==> src/rtl/tff_pkg.sv <==
// Shared definitions for the toggle flip-flop sequencing controller:
// state encoding and the carry/borrow toggle-vector helper.
package tff_pkg;

    // Widest bank the helper function handles; callers zero-extend q.
    localparam int MAX_W = 16;

    localparam logic [2:0] ST_IDLE = 3'd0;
    localparam logic [2:0] ST_LOAD = 3'd1;
    localparam logic [2:0] ST_RUN  = 3'd2;
    localparam logic [2:0] ST_HOLD = 3'd3;
    localparam logic [2:0] ST_DONE = 3'd4;
    localparam logic [2:0] ST_CLR  = 3'd5;

    typedef enum logic [2:0] {
        S_IDLE = ST_IDLE,
        S_LOAD = ST_LOAD,
        S_RUN  = ST_RUN,
        S_HOLD = ST_HOLD,
        S_DONE = ST_DONE,
        S_CLR  = ST_CLR
    } state_t;

    // Toggle enables that move q by one: bit i toggles when every lower bit
    // is 1 (increment carry) or every lower bit is 0 (decrement borrow).
    function automatic logic [MAX_W-1:0] tvec_count(input logic [MAX_W-1:0] q,
                                                    input logic up);
        logic [MAX_W-1:0] t;
        logic             chain;
        t     = '0;
        chain = 1'b1;
        for (int i = 0; i < MAX_W; i++) begin
            t[i]  = chain;
            chain = chain & (up ? q[i] : ~q[i]);
        end
        return t;
    endfunction

endpackage

==> src/rtl/tff_bank.sv <==
// Bank of WIDTH toggle flip-flops: each bit inverts on a clock edge when its
// T enable is high, and clears on synchronous reset.
module tff_bank #(
    parameter int WIDTH = 4
) (
    input  logic             clk,
    input  logic             reset,
    input  logic [WIDTH-1:0] t,
    output logic [WIDTH-1:0] q
);

    // T flip-flop storage: q toggles where t is set.
    always_ff @(posedge clk) begin
        if (reset) begin
            q <= '0;
        end else begin
            q <= q ^ t;
        end
    end

endmodule

==> src/rtl/tff_seq_ctrl.sv <==
// Sequencing controller for a toggle flip-flop bank: loads a start value,
// counts up or down to a captured limit with pause/abort, and signals
// completion (done) and roll-over (wrap) as single-cycle pulses.
module tff_seq_ctrl
    import tff_pkg::*;
#(
    parameter int WIDTH = 4
) (
    input  logic             clk,
    input  logic             reset,
    input  logic             start,
    input  logic             up,
    input  logic [WIDTH-1:0] load_val,
    input  logic [WIDTH-1:0] limit,
    input  logic             pause,
    input  logic             abort,
    output logic [WIDTH-1:0] q,
    output logic [WIDTH-1:0] t_vec,
    output logic             busy,
    output logic             done,
    output logic             wrap
);

    state_t           state;
    state_t           state_nxt;
    logic             up_r;
    logic [WIDTH-1:0] load_r;
    logic [WIDTH-1:0] limit_r;
    logic             wrap_r;
    logic             count_en;
    logic [MAX_W-1:0] q_ext;
    logic [MAX_W-1:0] count_full;
    logic             unused_count_hi;

    tff_bank #(.WIDTH(WIDTH)) u_bank (
        .clk   (clk),
        .reset (reset),
        .t     (t_vec),
        .q     (q)
    );

    // Zero-extend q for the shared helper and take the count toggle vector.
    always_comb begin
        q_ext              = '0;
        q_ext[WIDTH-1:0]   = q;
        count_full         = tvec_count(q_ext, up_r);
    end

    // Bits above WIDTH are don't-care carries from the zero-extension.
    assign unused_count_hi = ^count_full;

    // State register.
    always_ff @(posedge clk) begin
        if (reset) begin
            state <= S_IDLE;
        end else begin
            state <= state_nxt;
        end
    end

    // Next state and toggle enables; abort beats terminal test beats pause.
    always_comb begin
        state_nxt = state;
        t_vec     = '0;
        count_en  = 1'b0;
        case (state)
            S_IDLE: begin
                if (start) state_nxt = S_LOAD;
            end
            S_LOAD: begin
                if (abort) begin
                    state_nxt = S_CLR;
                end else begin
                    t_vec     = q ^ load_r;
                    state_nxt = S_RUN;
                end
            end
            S_RUN: begin
                if (abort) begin
                    state_nxt = S_CLR;
                end else if (q == limit_r) begin
                    state_nxt = S_DONE;
                end else if (pause) begin
                    state_nxt = S_HOLD;
                end else begin
                    t_vec    = count_full[WIDTH-1:0];
                    count_en = 1'b1;
                end
            end
            S_HOLD: begin
                if (abort) begin
                    state_nxt = S_CLR;
                end else if (!pause) begin
                    state_nxt = S_RUN;
                end
            end
            S_DONE: begin
                state_nxt = abort ? S_CLR : S_IDLE;
            end
            S_CLR: begin
                t_vec     = q;
                state_nxt = S_IDLE;
            end
            default: begin
                state_nxt = S_IDLE;
            end
        endcase
    end

    // Capture direction, load value and limit when a start is accepted.
    always_ff @(posedge clk) begin
        if (reset) begin
            up_r    <= 1'b0;
            load_r  <= '0;
            limit_r <= '0;
        end else if (state == S_IDLE && start) begin
            up_r    <= up;
            load_r  <= load_val;
            limit_r <= limit;
        end
    end

    // Flag roll-over on the cycle after a counting step leaves the end value.
    always_ff @(posedge clk) begin
        if (reset) begin
            wrap_r <= 1'b0;
        end else begin
            wrap_r <= count_en && (up_r ? (&q) : ~(|q));
        end
    end

    assign wrap = wrap_r;
    assign busy = (state != S_IDLE);
    assign done = (state == S_DONE) && !abort;

endmodule
==> config.mk <==
export PLATFORM = ihp-sg13g2
export DESIGN_NAME = tff_seq_ctrl
export DESIGN_NICKNAME = d
export VERILOG_FILES = /design/src/rtl/tff_pkg.sv /design/src/rtl/tff_bank.sv /design/src/rtl/tff_seq_ctrl.sv
export SDC_FILE = /design/constraint.sdc
export NUM_CORES = 1
export LEC_CHECK = 0
export ABC_AREA = 1
export BUFFER_PORTS_ARGS = -buffer_cell sg13g2_buf_2
export CAP_MARGIN = 20
export CORE_AREA = 18 18 81 84
export CTS_CLUSTER_SIZE = 4
export DETAILED_ROUTE_END_ITERATION = 8
export DIE_AREA = 0 0 99 102
export GPL_ROUTABILITY_DRIVEN = 0
export PLACE_DENSITY_LB_ADDON = 0.15
export SYNTH_ARGS = -nofsm -noshare
export SYNTH_HDL_FRONTEND = slang
export SYNTH_SLANG_ARGS = --single-unit
==> constraint.sdc <==
create_clock -name clk -period 2.8 [get_ports clk]
set_input_delay 0.14 -clock clk [delete_from_list [all_inputs] [get_ports clk]]
set_output_delay 0.14 -clock clk [all_outputs]
set_load 0.1 [all_outputs]
==> impl_metrics.json, run 1 <==
{
  "status": "finished, final reports clean",
  "grt_pass1_wl_um": 5900,
  "setup_tns_ns": 0,
  "grt.overflow.total": 0,
  "clkTransAtPathRegs_ns": 0.06,
  "h-tree-depth": 2,
  "synth-warning-count": 1,
  "track_usage": 0.0542,
  "taps": 0,
  "top_layer_used": "Metal4",
  "drc": 0,
  "netlist_area_um2": 1940,
  "hold_viol": 0,
  "fmax_ghz": 0.656,
  "avgSynthCellArea_um2": 13.8,
  "synthTopCellsByArea": "dfrbpq_1 (43%), o21ai_1 (7.5%), a21oi_1 (6.5%)",
  "min_path_cells": 2,
  "cp_max_fo": 8,
  "cp-end-kind": "primary output",
  "clockBufferDepth": 2,
  "rsz0062_at_grt": "no",
  "totalPowerFinal_uw": 628,
  "core_area_um2": 4010,
  "synth.distinct_cells": 23,
  "r2r_end": "u_bank.q[0]",
  "cts_root_buf": "buf_2",
  "cts_setup_buffers": 0,
  "wl_um": 3480,
  "setup_viol": 0,
  "vias_per_cell": 4.92,
  "wl_metal3_um": 1430,
  "drt_iter0_drc": 42,
  "cpPeakStageDelay_ns": 0.28,
  "portBuffers": 24,
  "p_per_area_nw_per_um2": 272,
  "firstDrtPassIters": 4,
  "fp.dieW_um": 99,
  "start_util": 0.484,
  "crit_chain": "xnor2_1 -> nand2_1 -> nor2_2 -> nor2_2 -> nand2_2 -> nor2_2 -> o21ai_1 -> nand2_2 -> a21o_1 -> buf_2",
  "grt_pass1_vias": 978,
  "startpoint_type": "register",
  "diodes": 0,
  "n_fill_cell": 253,
  "required_ns": 2.66,
  "timing.rr.start": "u_bank.q[1]",
  "ys_ff_latch": 17,
  "fin_util": 0.576,
  "rows": 17,
  "worstMarginPinSlew_ns": 0.303,
  "min_path_type": "primary input to register",
  "fin_crit_ns": 1.52,
  "grt_antenna_before_repair": 0,
  "reg2reg_depth": 11,
  "relSlewSlack": 0.879,
  "ctsHoldBuffers": 0,
  "ant_nets": 0,
  "fp.dieH_um": 102,
  "top_level_ports": 25,
  "seq_area_frac_synth": 0.429,
  "crit_top_cell": "nor2_2",
  "detail_route.wirelength.metal2_um": 1950,
  "final_area_um2": 2310,
  "cts.sinks": 17,
  "fin_skew_ns": 0.00272,
  "hold-path-endpoint": "state[0]",
  "max_cap_violations": 0,
  "drv_fanout": 0,
  "drv_slew": 0,
  "drive_gt1_frac": 0.226,
  "dr_total_vias": 935,
  "cp_slowest_cell": "dfrbpq_1",
  "period_share": 0.544,
  "syn2layout_area_growth_pct": 19.0,
  "metal4_length_um": 108,
  "synth_top_area_frac": 0.429,
  "path_class": "register to primary output",
  "arrival_ns": 1.38,
  "yosysTopAreaCell": "dfrbpq_1",
  "holdCritStartpoint": "reset",
  "p_leak_nw": 111,
  "dpl_cell_area_um2": 2250,
  "grt_max_degree": 9,
  "numCtsBuffers": 5,
  "clock_latency_ns": 0.20,
  "synthCells": 141,
  "dieArea_um2": 10100,
  "hpwlAfterDp_um": 2860,
  "worst_ir_drop_vdd_v": 0.00630,
  "wl_per_cell_um": 18.3,
  "rrSetupSlack_ns": 1.67,
  "cts_tree": "done",
  "fin_nets": 203,
  "cts_resized": 0
}
[area by class of cell]
type / instances / area, um2 / share of cell area
clock buffers: 5 / 45.4 / 0.0196
clock inverters: 3 / 16.3 / 0.00707
inverters: 25 / 142 / 0.0613
multi-input cells: 94 / 896 / 0.388
flip-flops and latches: 17 / 833 / 0.361
tie cells: 17 / 123 / 0.0534
repair buffers: 29 / 254 / 0.110
[how the worst max path moves through the flow]
stage	from	end	slack [ns]	cells past startpoint
2_1_floorplan	u_bank.q[2]	t_vec[0]	1.13	11
3_3_place_gp	u_bank.q[1]	t_vec[1]	1.55	10
3_5_place_dp	u_bank.q[1]	t_vec[1]	1.50	10
4_1_cts	u_bank.q[1]	t_vec[1]	1.27	10
5_1_grt	u_bank.q[1]	t_vec[1]	1.14	10
6_report	u_bank.q[1]	t_vec[1]	1.28	10
[cell families after synthesis]
| family | Yosys count | share of synthesized area |
|---|---|---|
| AO/OA/AOI/OAI | 35 | 0.173 |
| XOR/XNOR | 7 | 0.0523 |
| buffers and inverters | 29 | 0.106 |
| flip-flops | 17 | 0.429 |
| other | 1 | 0.00374 |
| AND/OR/NAND/NOR | 52 | 0.236 |
[cells in the final DEF, fill, tap and decap left out]
master	synthesis	final
o21ai_1	16	16
xor2_1	2	2
nand3_1	4	4
nand2_2	6	6
inv_2	3	3
nand2b_1	1	1
nand4_1	2	2
a21oi_1	14	14
tiehi	1	17
buf_1	1	5
nor3_1	6	6
xnor2_1	5	5
nand2_1	15	15
inv_1	22	25
dfrbpq_1	17	17
nor2b_1	4	4
nor3_2	1	1
nor2_1	8	8
or2_1	1	1
a21o_1	5	5
buf_2	1	29
nor2_2	4	4
[through the flow]
stage	setup WS (ns)	hold slack (ns)	std cells
after global placement	1.55	0.291	182
after CTS	1.27	0.0923	190
after global routing	1.14	0.0804	190
final	1.28	0.104	190
after detailed placement	1.50	0.296	182
after floorplan	1.13	0.193	157
[power by group]
| group | total, mW | internal [mW] | switching (mW) |
|---|---|---|---|
| Clock | 0.0975 | 0.0387 | 0.0587 |
| Sequential | 0.378 | 0.363 | 0.0145 |
| Combinational | 0.153 | 0.0467 | 0.106 |
| Total | 0.628 | 0.448 | 0.179 |
[sequential cells by signal (all words and copies together) (netlist names)]
register and cells:
up_r 1, u_bank.q 4, limit_r 4, wrap 1
state 3, load_r 4
[metal layers]
metal   GRT usage  vias to the layer above
Metal1          -                      540
Metal2      0.144                      377
Metal3     0.0792                       18
Metal4          0                        0
Metal5          0                        -
[synth_stat cells]
| library cell | instances |
|---|---|
| a21o_1 | 5 |
| a21oi_1 | 14 |
| buf_1 | 1 |
| buf_2 | 1 |
| buf_8 | 2 |
| dfrbpq_1 | 17 |
| inv_1 | 22 |
| inv_2 | 3 |
| nand2_1 | 15 |
| nand2_2 | 6 |
| nand2b_1 | 1 |
| nand3_1 | 4 |
| nand4_1 | 2 |
| nor2_1 | 8 |
| nor2_2 | 4 |
| nor2b_1 | 4 |
| nor3_1 | 6 |
| nor3_2 | 1 |
| o21ai_1 | 16 |
| or2_1 | 1 |
| tiehi | 1 |
| xnor2_1 | 5 |
| xor2_1 | 2 |
[critical path: cells and delay by family (launching register included)]
| kind | cells | cell delay (ns) |
|---|---|---|
| AO/OA/AOI/OAI | 2 | 0.18 |
| flip-flops | 1 | 0.28 |
| XOR/XNOR | 1 | 0.12 |
| buffers and inverters | 1 | 0.19 |
| AND/OR/NAND/NOR | 6 | 0.41 |
(Power assumes the default switching activity.)
==> run 2, diff against run 1 <==
==> constraint.sdc (replaced) <==
create_clock -name clk -period 1.44 [get_ports clk]
set_input_delay 0.072 -clock clk [delete_from_list [all_inputs] [get_ports clk]]
set_output_delay 0.072 -clock clk [all_outputs]
set_load 0.1 [all_outputs]
==> impl_metrics.json, run 2 (synthesis gave the netlist of run 1 again) <==
{
  "cts_tree": "done",
  "multi_input_area_um2": 904,
  "hold_viol": 0,
  "fp.dieH_um": 102,
  "seq_area_um2": 842,
  "period_share": 0.916,
  "cp-end-kind": "primary output",
  "start_util": 0.484,
  "setup_tns_ns": 0,
  "clockBufferDepth": 2,
  "fin_nets": 204,
  "core_area_um2": 4010,
  "grt_max_degree": 9,
  "reg_top3": "limit_r x4, load_r x4, u_bank.q x4",
  "vias_per_cell": 4.97,
  "arrival_ns": 1.25,
  "fin_crit_ns": 1.32,
  "min_path_type": "primary input to register",
  "diodes": 0,
  "wl_um": 3350,
  "wl_per_cell_um": 17.5,
  "h-tree-depth": 2,
  "worstMarginPinSlew_ns": 0.286,
  "worst_ir_drop_vdd_v": 0.00555,
  "cp_max_fo": 8,
  "fmax_ghz": 0.758,
  "drv_slew": 0,
  "grt_antenna_before_repair": 0,
  "p_per_area_nw_per_um2": 515,
  "drt_iter0_drc": 84,
  "syn2layout_area_growth_pct": 22.2,
  "drv_fanout": 0,
  "cts.sinks": 17,
  "hold_slack_ns": 0.0426,
  "dieArea_um2": 10100,
  "portBuffers": 24,
  "track_usage": 0.0510,
  "taps": 0,
  "startpoint_type": "register",
  "dr_total_vias": 950,
  "top_level_ports": 25,
  "firstDrtPassIters": 4,
  "clkTransAtPathRegs_ns": 0.05,
  "setup_viol": 0,
  "rsz0062_at_grt": "yes",
  "dp_slack_ns": 0.278,
  "fp.dieW_um": 99,
  "ctsHoldBuffers": 0,
  "p_leak_nw": 109,
  "grt.overflow.total": 0,
  "clock_latency_ns": 0.19,
  "drive_gt1_frac": 0.257,
  "max_cap_violations": 0,
  "grt_pass1_vias": 1009,
  "ant_nets": 0,
  "status": "finished, final reports clean",
  "numCtsBuffers": 5,
  "setup_slack_ns": 0.121,
  "wl_metal3_um": 1450,
  "drc": 0,
  "required_ns": 1.37,
  "n_fill_cell": 246,
  "detail_route.wirelength.metal2_um": 1840,
  "cts_root_buf": "buf_2",
  "grt_pass1_wl_um": 5620,
  "rows": 17,
  "hpwlAfterDp_um": 2750,
  "path_class": "register to primary output",
  "final_cell_mix": "inv_1 (25), buf_2 (25), tiehi (17)",
  "metal4_length_um": 58,
  "relSlewSlack": 0.886,
  "fin_skew_ns": 0.00256
}
-- run 2: repair_timing --
action                                  in CTS  in global routing
gates resized for setup                      0                  8
endpoints found under the setup margin       0                  4
setup buffers                                0                  1
-- run 2: through the flow --
step	area, um2	total power, mW	util	std cells
floorplan	2060	0.979	-	157
global placement	2260	1.04	0.562	182
detailed placement	2260	1.04	0.562	182
CTS	2320	1.23	0.578	190
global route	2370	1.29	0.592	191
finish	2370	1.22	0.592	191
-- run 2: worst paths after layout --
path	to	start	cells past startpoint	slack, ns
max	t_vec[1]	u_bank.q[1]	10	0.12
min	state[0]	reset	2	0.04
max reg2reg	load_r[2]	state[1]	5	0.33
min reg2reg	limit_r[3]	limit_r[3]	2	0.31
-- run 2: cell type report --
cell class	count	area share
clock buffer	5	0.0191
clock inverter	3	0.00688
inverter	25	0.0596
multi-input combinational	94	0.381
sequential	17	0.355
tie	17	0.0520
timing repair buffer	30	0.127
-- run 2: worst max-delay path, cell delays in order, from the launching register on --
cell,delay (ns)
dfrbpq_2,0.25
xnor2_1,0.11
nand2_1,0.07
nor2_2,0.09
nor2_2,0.06
nand2_2,0.04
nor2_2,0.06
o21ai_1,0.05
nand2_2,0.08
a21o_1,0.13
buf_8,0.11
-- run 2: routing by layer --
metal   GRT usage  share of wire
Metal2      0.126           0.55
Metal3     0.0825           0.43
Metal4          0          0.017
Metal5          0              0
-- run 2: where the power goes --
part	switching (mW)	internal, mW
registers	0.0292	0.709
logic	0.207	0.0974
clock network	0.106	0.0751
==> run 3, diff against run 2 <==
--- a/config.mk
+++ b/config.mk
@@ -7,13 +7,12 @@
 export LEC_CHECK = 0
 export ABC_AREA = 1
 export BUFFER_PORTS_ARGS = -buffer_cell sg13g2_buf_2
-export CAP_MARGIN = 20
 export CORE_AREA = 18 18 81 84
 export CTS_CLUSTER_SIZE = 4
 export DETAILED_ROUTE_END_ITERATION = 8
 export DIE_AREA = 0 0 99 102
 export GPL_ROUTABILITY_DRIVEN = 0
-export PLACE_DENSITY_LB_ADDON = 0.15
+export PLACE_DENSITY = 0.74
 export SYNTH_ARGS = -nofsm -noshare
 export SYNTH_HDL_FRONTEND = slang
 export SYNTH_SLANG_ARGS = --single-unit
==> impl_metrics.json, run 3 (synthesis gave the netlist of run 1 again) <==
{
  "status": "finished, final reports clean",
  "numCtsBuffers": 5,
  "fmax_ghz": 0.771,
  "h-tree-depth": 2,
  "drt_iter0_drc": 45,
  "wl_um": 3640,
  "cp_max_fo": 6,
  "ant_nets": 0,
  "fin_nets": 215,
  "clkTransAtPathRegs_ns": 0.06,
  "syn2layout_area_growth_pct": 26.4,
  "grt_pass1_vias": 1021,
  "taps": 0,
  "wl_per_cell_um": 18.0,
  "period_share": 0.901,
  "place_inst": 183,
  "core_area_um2": 4010,
  "p_leak_nw": 106,
  "cts_tree": "done",
  "timing.rr.start": "u_bank.q[0]",
  "use_metal2": 0.148,
  "setup_viol": 0,
  "gr-usage-metal3": 0.0814,
  "crit_top_cell": "nor2_2",
  "fp.dieH_um": 102,
  "grt_antenna_before_repair": 0,
  "final_cell_mix": "inv_1 (25), buf_2 (25), tiehi (17), buf_1 (17), o21ai_1 (16)",
  "fin_crit_ns": 1.30,
  "drive_gt1_frac": 0.257,
  "grt_max_degree": 9,
  "fin_skew_ns": 0.00551,
  "cp-end-kind": "primary output",
  "cp_slowest_cell": "dfrbpq_2",
  "hold_viol": 0,
  "start_util": 0.484,
  "hpwlAfterDp_um": 2840,
  "multi_input_area_um2": 911,
  "portBuffers": 24,
  "fp.dieW_um": 99,
  "seq_area_um2": 846,
  "dieArea_um2": 10100,
  "crit_chain": "xnor2_1 -> nand2_1 -> nor2_2 -> nor2_2 -> nand2_2 -> nor2_2 -> o21ai_1 -> nand2_2 -> a21o_1 -> buf_8",
  "diodes": 0,
  "min_path_type": "primary input to register",
  "track_usage": 0.0556,
  "relSlewSlack": 0.913,
  "p_per_area_nw_per_um2": 506,
  "worstMarginPinSlew_ns": 0.218,
  "path_class": "register to primary output",
  "reg_top3": "limit_r x4, load_r x4, u_bank.q x4",
  "hold_slack_ns": 0.0417,
  "cpPeakStageDelay_ns": 0.23,
  "startpoint_type": "register",
  "n_fill_cell": 238,
  "clock_latency_ns": 0.19,
  "ctsHoldBuffers": 0,
  "drv_fanout": 0,
  "cts_root_buf": "buf_2",
  "top_level_ports": 25,
  "vias_per_cell": 5.02,
  "firstDrtPassIters": 4,
  "worst_ir_drop_vdd_v": 0.00615,
  "holdCritStartpoint": "reset",
  "use_metal4": 0,
  "clockBufferDepth": 2,
  "grt_busiest_layer": "Metal2",
  "arrival_ns": 1.22,
  "setup_tns_ns": 0,
  "cts.sinks": 17,
  "dr_total_vias": 1015,
  "rsz0062_at_grt": "yes",
  "grt.overflow.total": 0,
  "rows": 17,
  "startpoint": "u_bank.q[0]",
  "max_cap_violations": 0,
  "drc": 0,
  "fin_cells": 202,
  "drv_slew": 0,
  "required_ns": 1.37,
  "grt_pass1_wl_um": 6010
}
run 3: changes by cell type in the layout (fill, tap and decap cells not counted):
| cell | change |
|---|---|
| buf_8 | -1 |
| buf_4 | +1 |
| dfrbpq_1 | -2 |
| nor3_2 | +1 |
| nor3_1 | -1 |
| buf_1 | +11 |
| dfrbpq_2 | +2 |
run 3: where the power goes:
group | switching, mW | internal, mW
Clock | 0.113 | 0.0753
Combinational | 0.212 | 0.102
Sequential | 0.0285 | 0.710
Total | 0.354 | 0.888
run 3: area by class of cell:
| class | count | share of cell area |
|---|---|---|
| Inverter | 25 | 0.0576 |
| Sequential cell | 17 | 0.344 |
| Tie cell | 17 | 0.0503 |
| Clock inverter | 3 | 0.00665 |
| Multi-Input combinational cell | 94 | 0.371 |
| Timing Repair Buffer | 41 | 0.152 |
| Clock buffer | 5 | 0.0185 |
run 3: worst paths after layout:
| check | end | slack, ns | cells past startpoint |
|---|---|---|---|
| worst max register to register | u_bank.q[1] | 0.34 | 12 |
| worst min register to register | limit_r[2] | 0.30 | 2 |
| worst min-delay path | state[1] | 0.04 | 2 |
| worst max-delay path | t_vec[1] | 0.14 | 10 |
run 3: per-stage QoR:
step	area [um2]	utilization	setup slack (ns)	power, mW
3_5_place_dp	2260	0.564	0.259	1.05
5_1_grt	2450	0.612	-0.00571	1.32
6_report	2450	0.612	0.143	1.24
2_1_floorplan	2060	-	0.0144	0.979
4_1_cts	2320	0.580	0.0208	1.24
3_3_place_gp	2260	0.564	0.279	1.04
run 3: repair_timing:
action                                  in CTS  in global routing
setup buffers                                0                 11
endpoints found under the setup margin       0                  4
resized for setup                            0                 10
run 3: worst max-delay path, delay by kind of cell (launching register included):
kind,cells,cell delay [ns]
XOR/XNOR,1,0.10
flip-flops,1,0.23
buffers and inverters,1,0.11
AO/OA/AOI/OAI,2,0.19
AND/OR/NAND/NOR,6,0.40
run 3: layer usage:
| metal | up-vias | routed length, um |
|---|---|---|
| Metal1 | 567 | - |
| Metal2 | 429 | 1950 |
| Metal3 | 19 | 1540 |
| Metal4 | 0 | 149 |
| Metal5 | - | 0 |
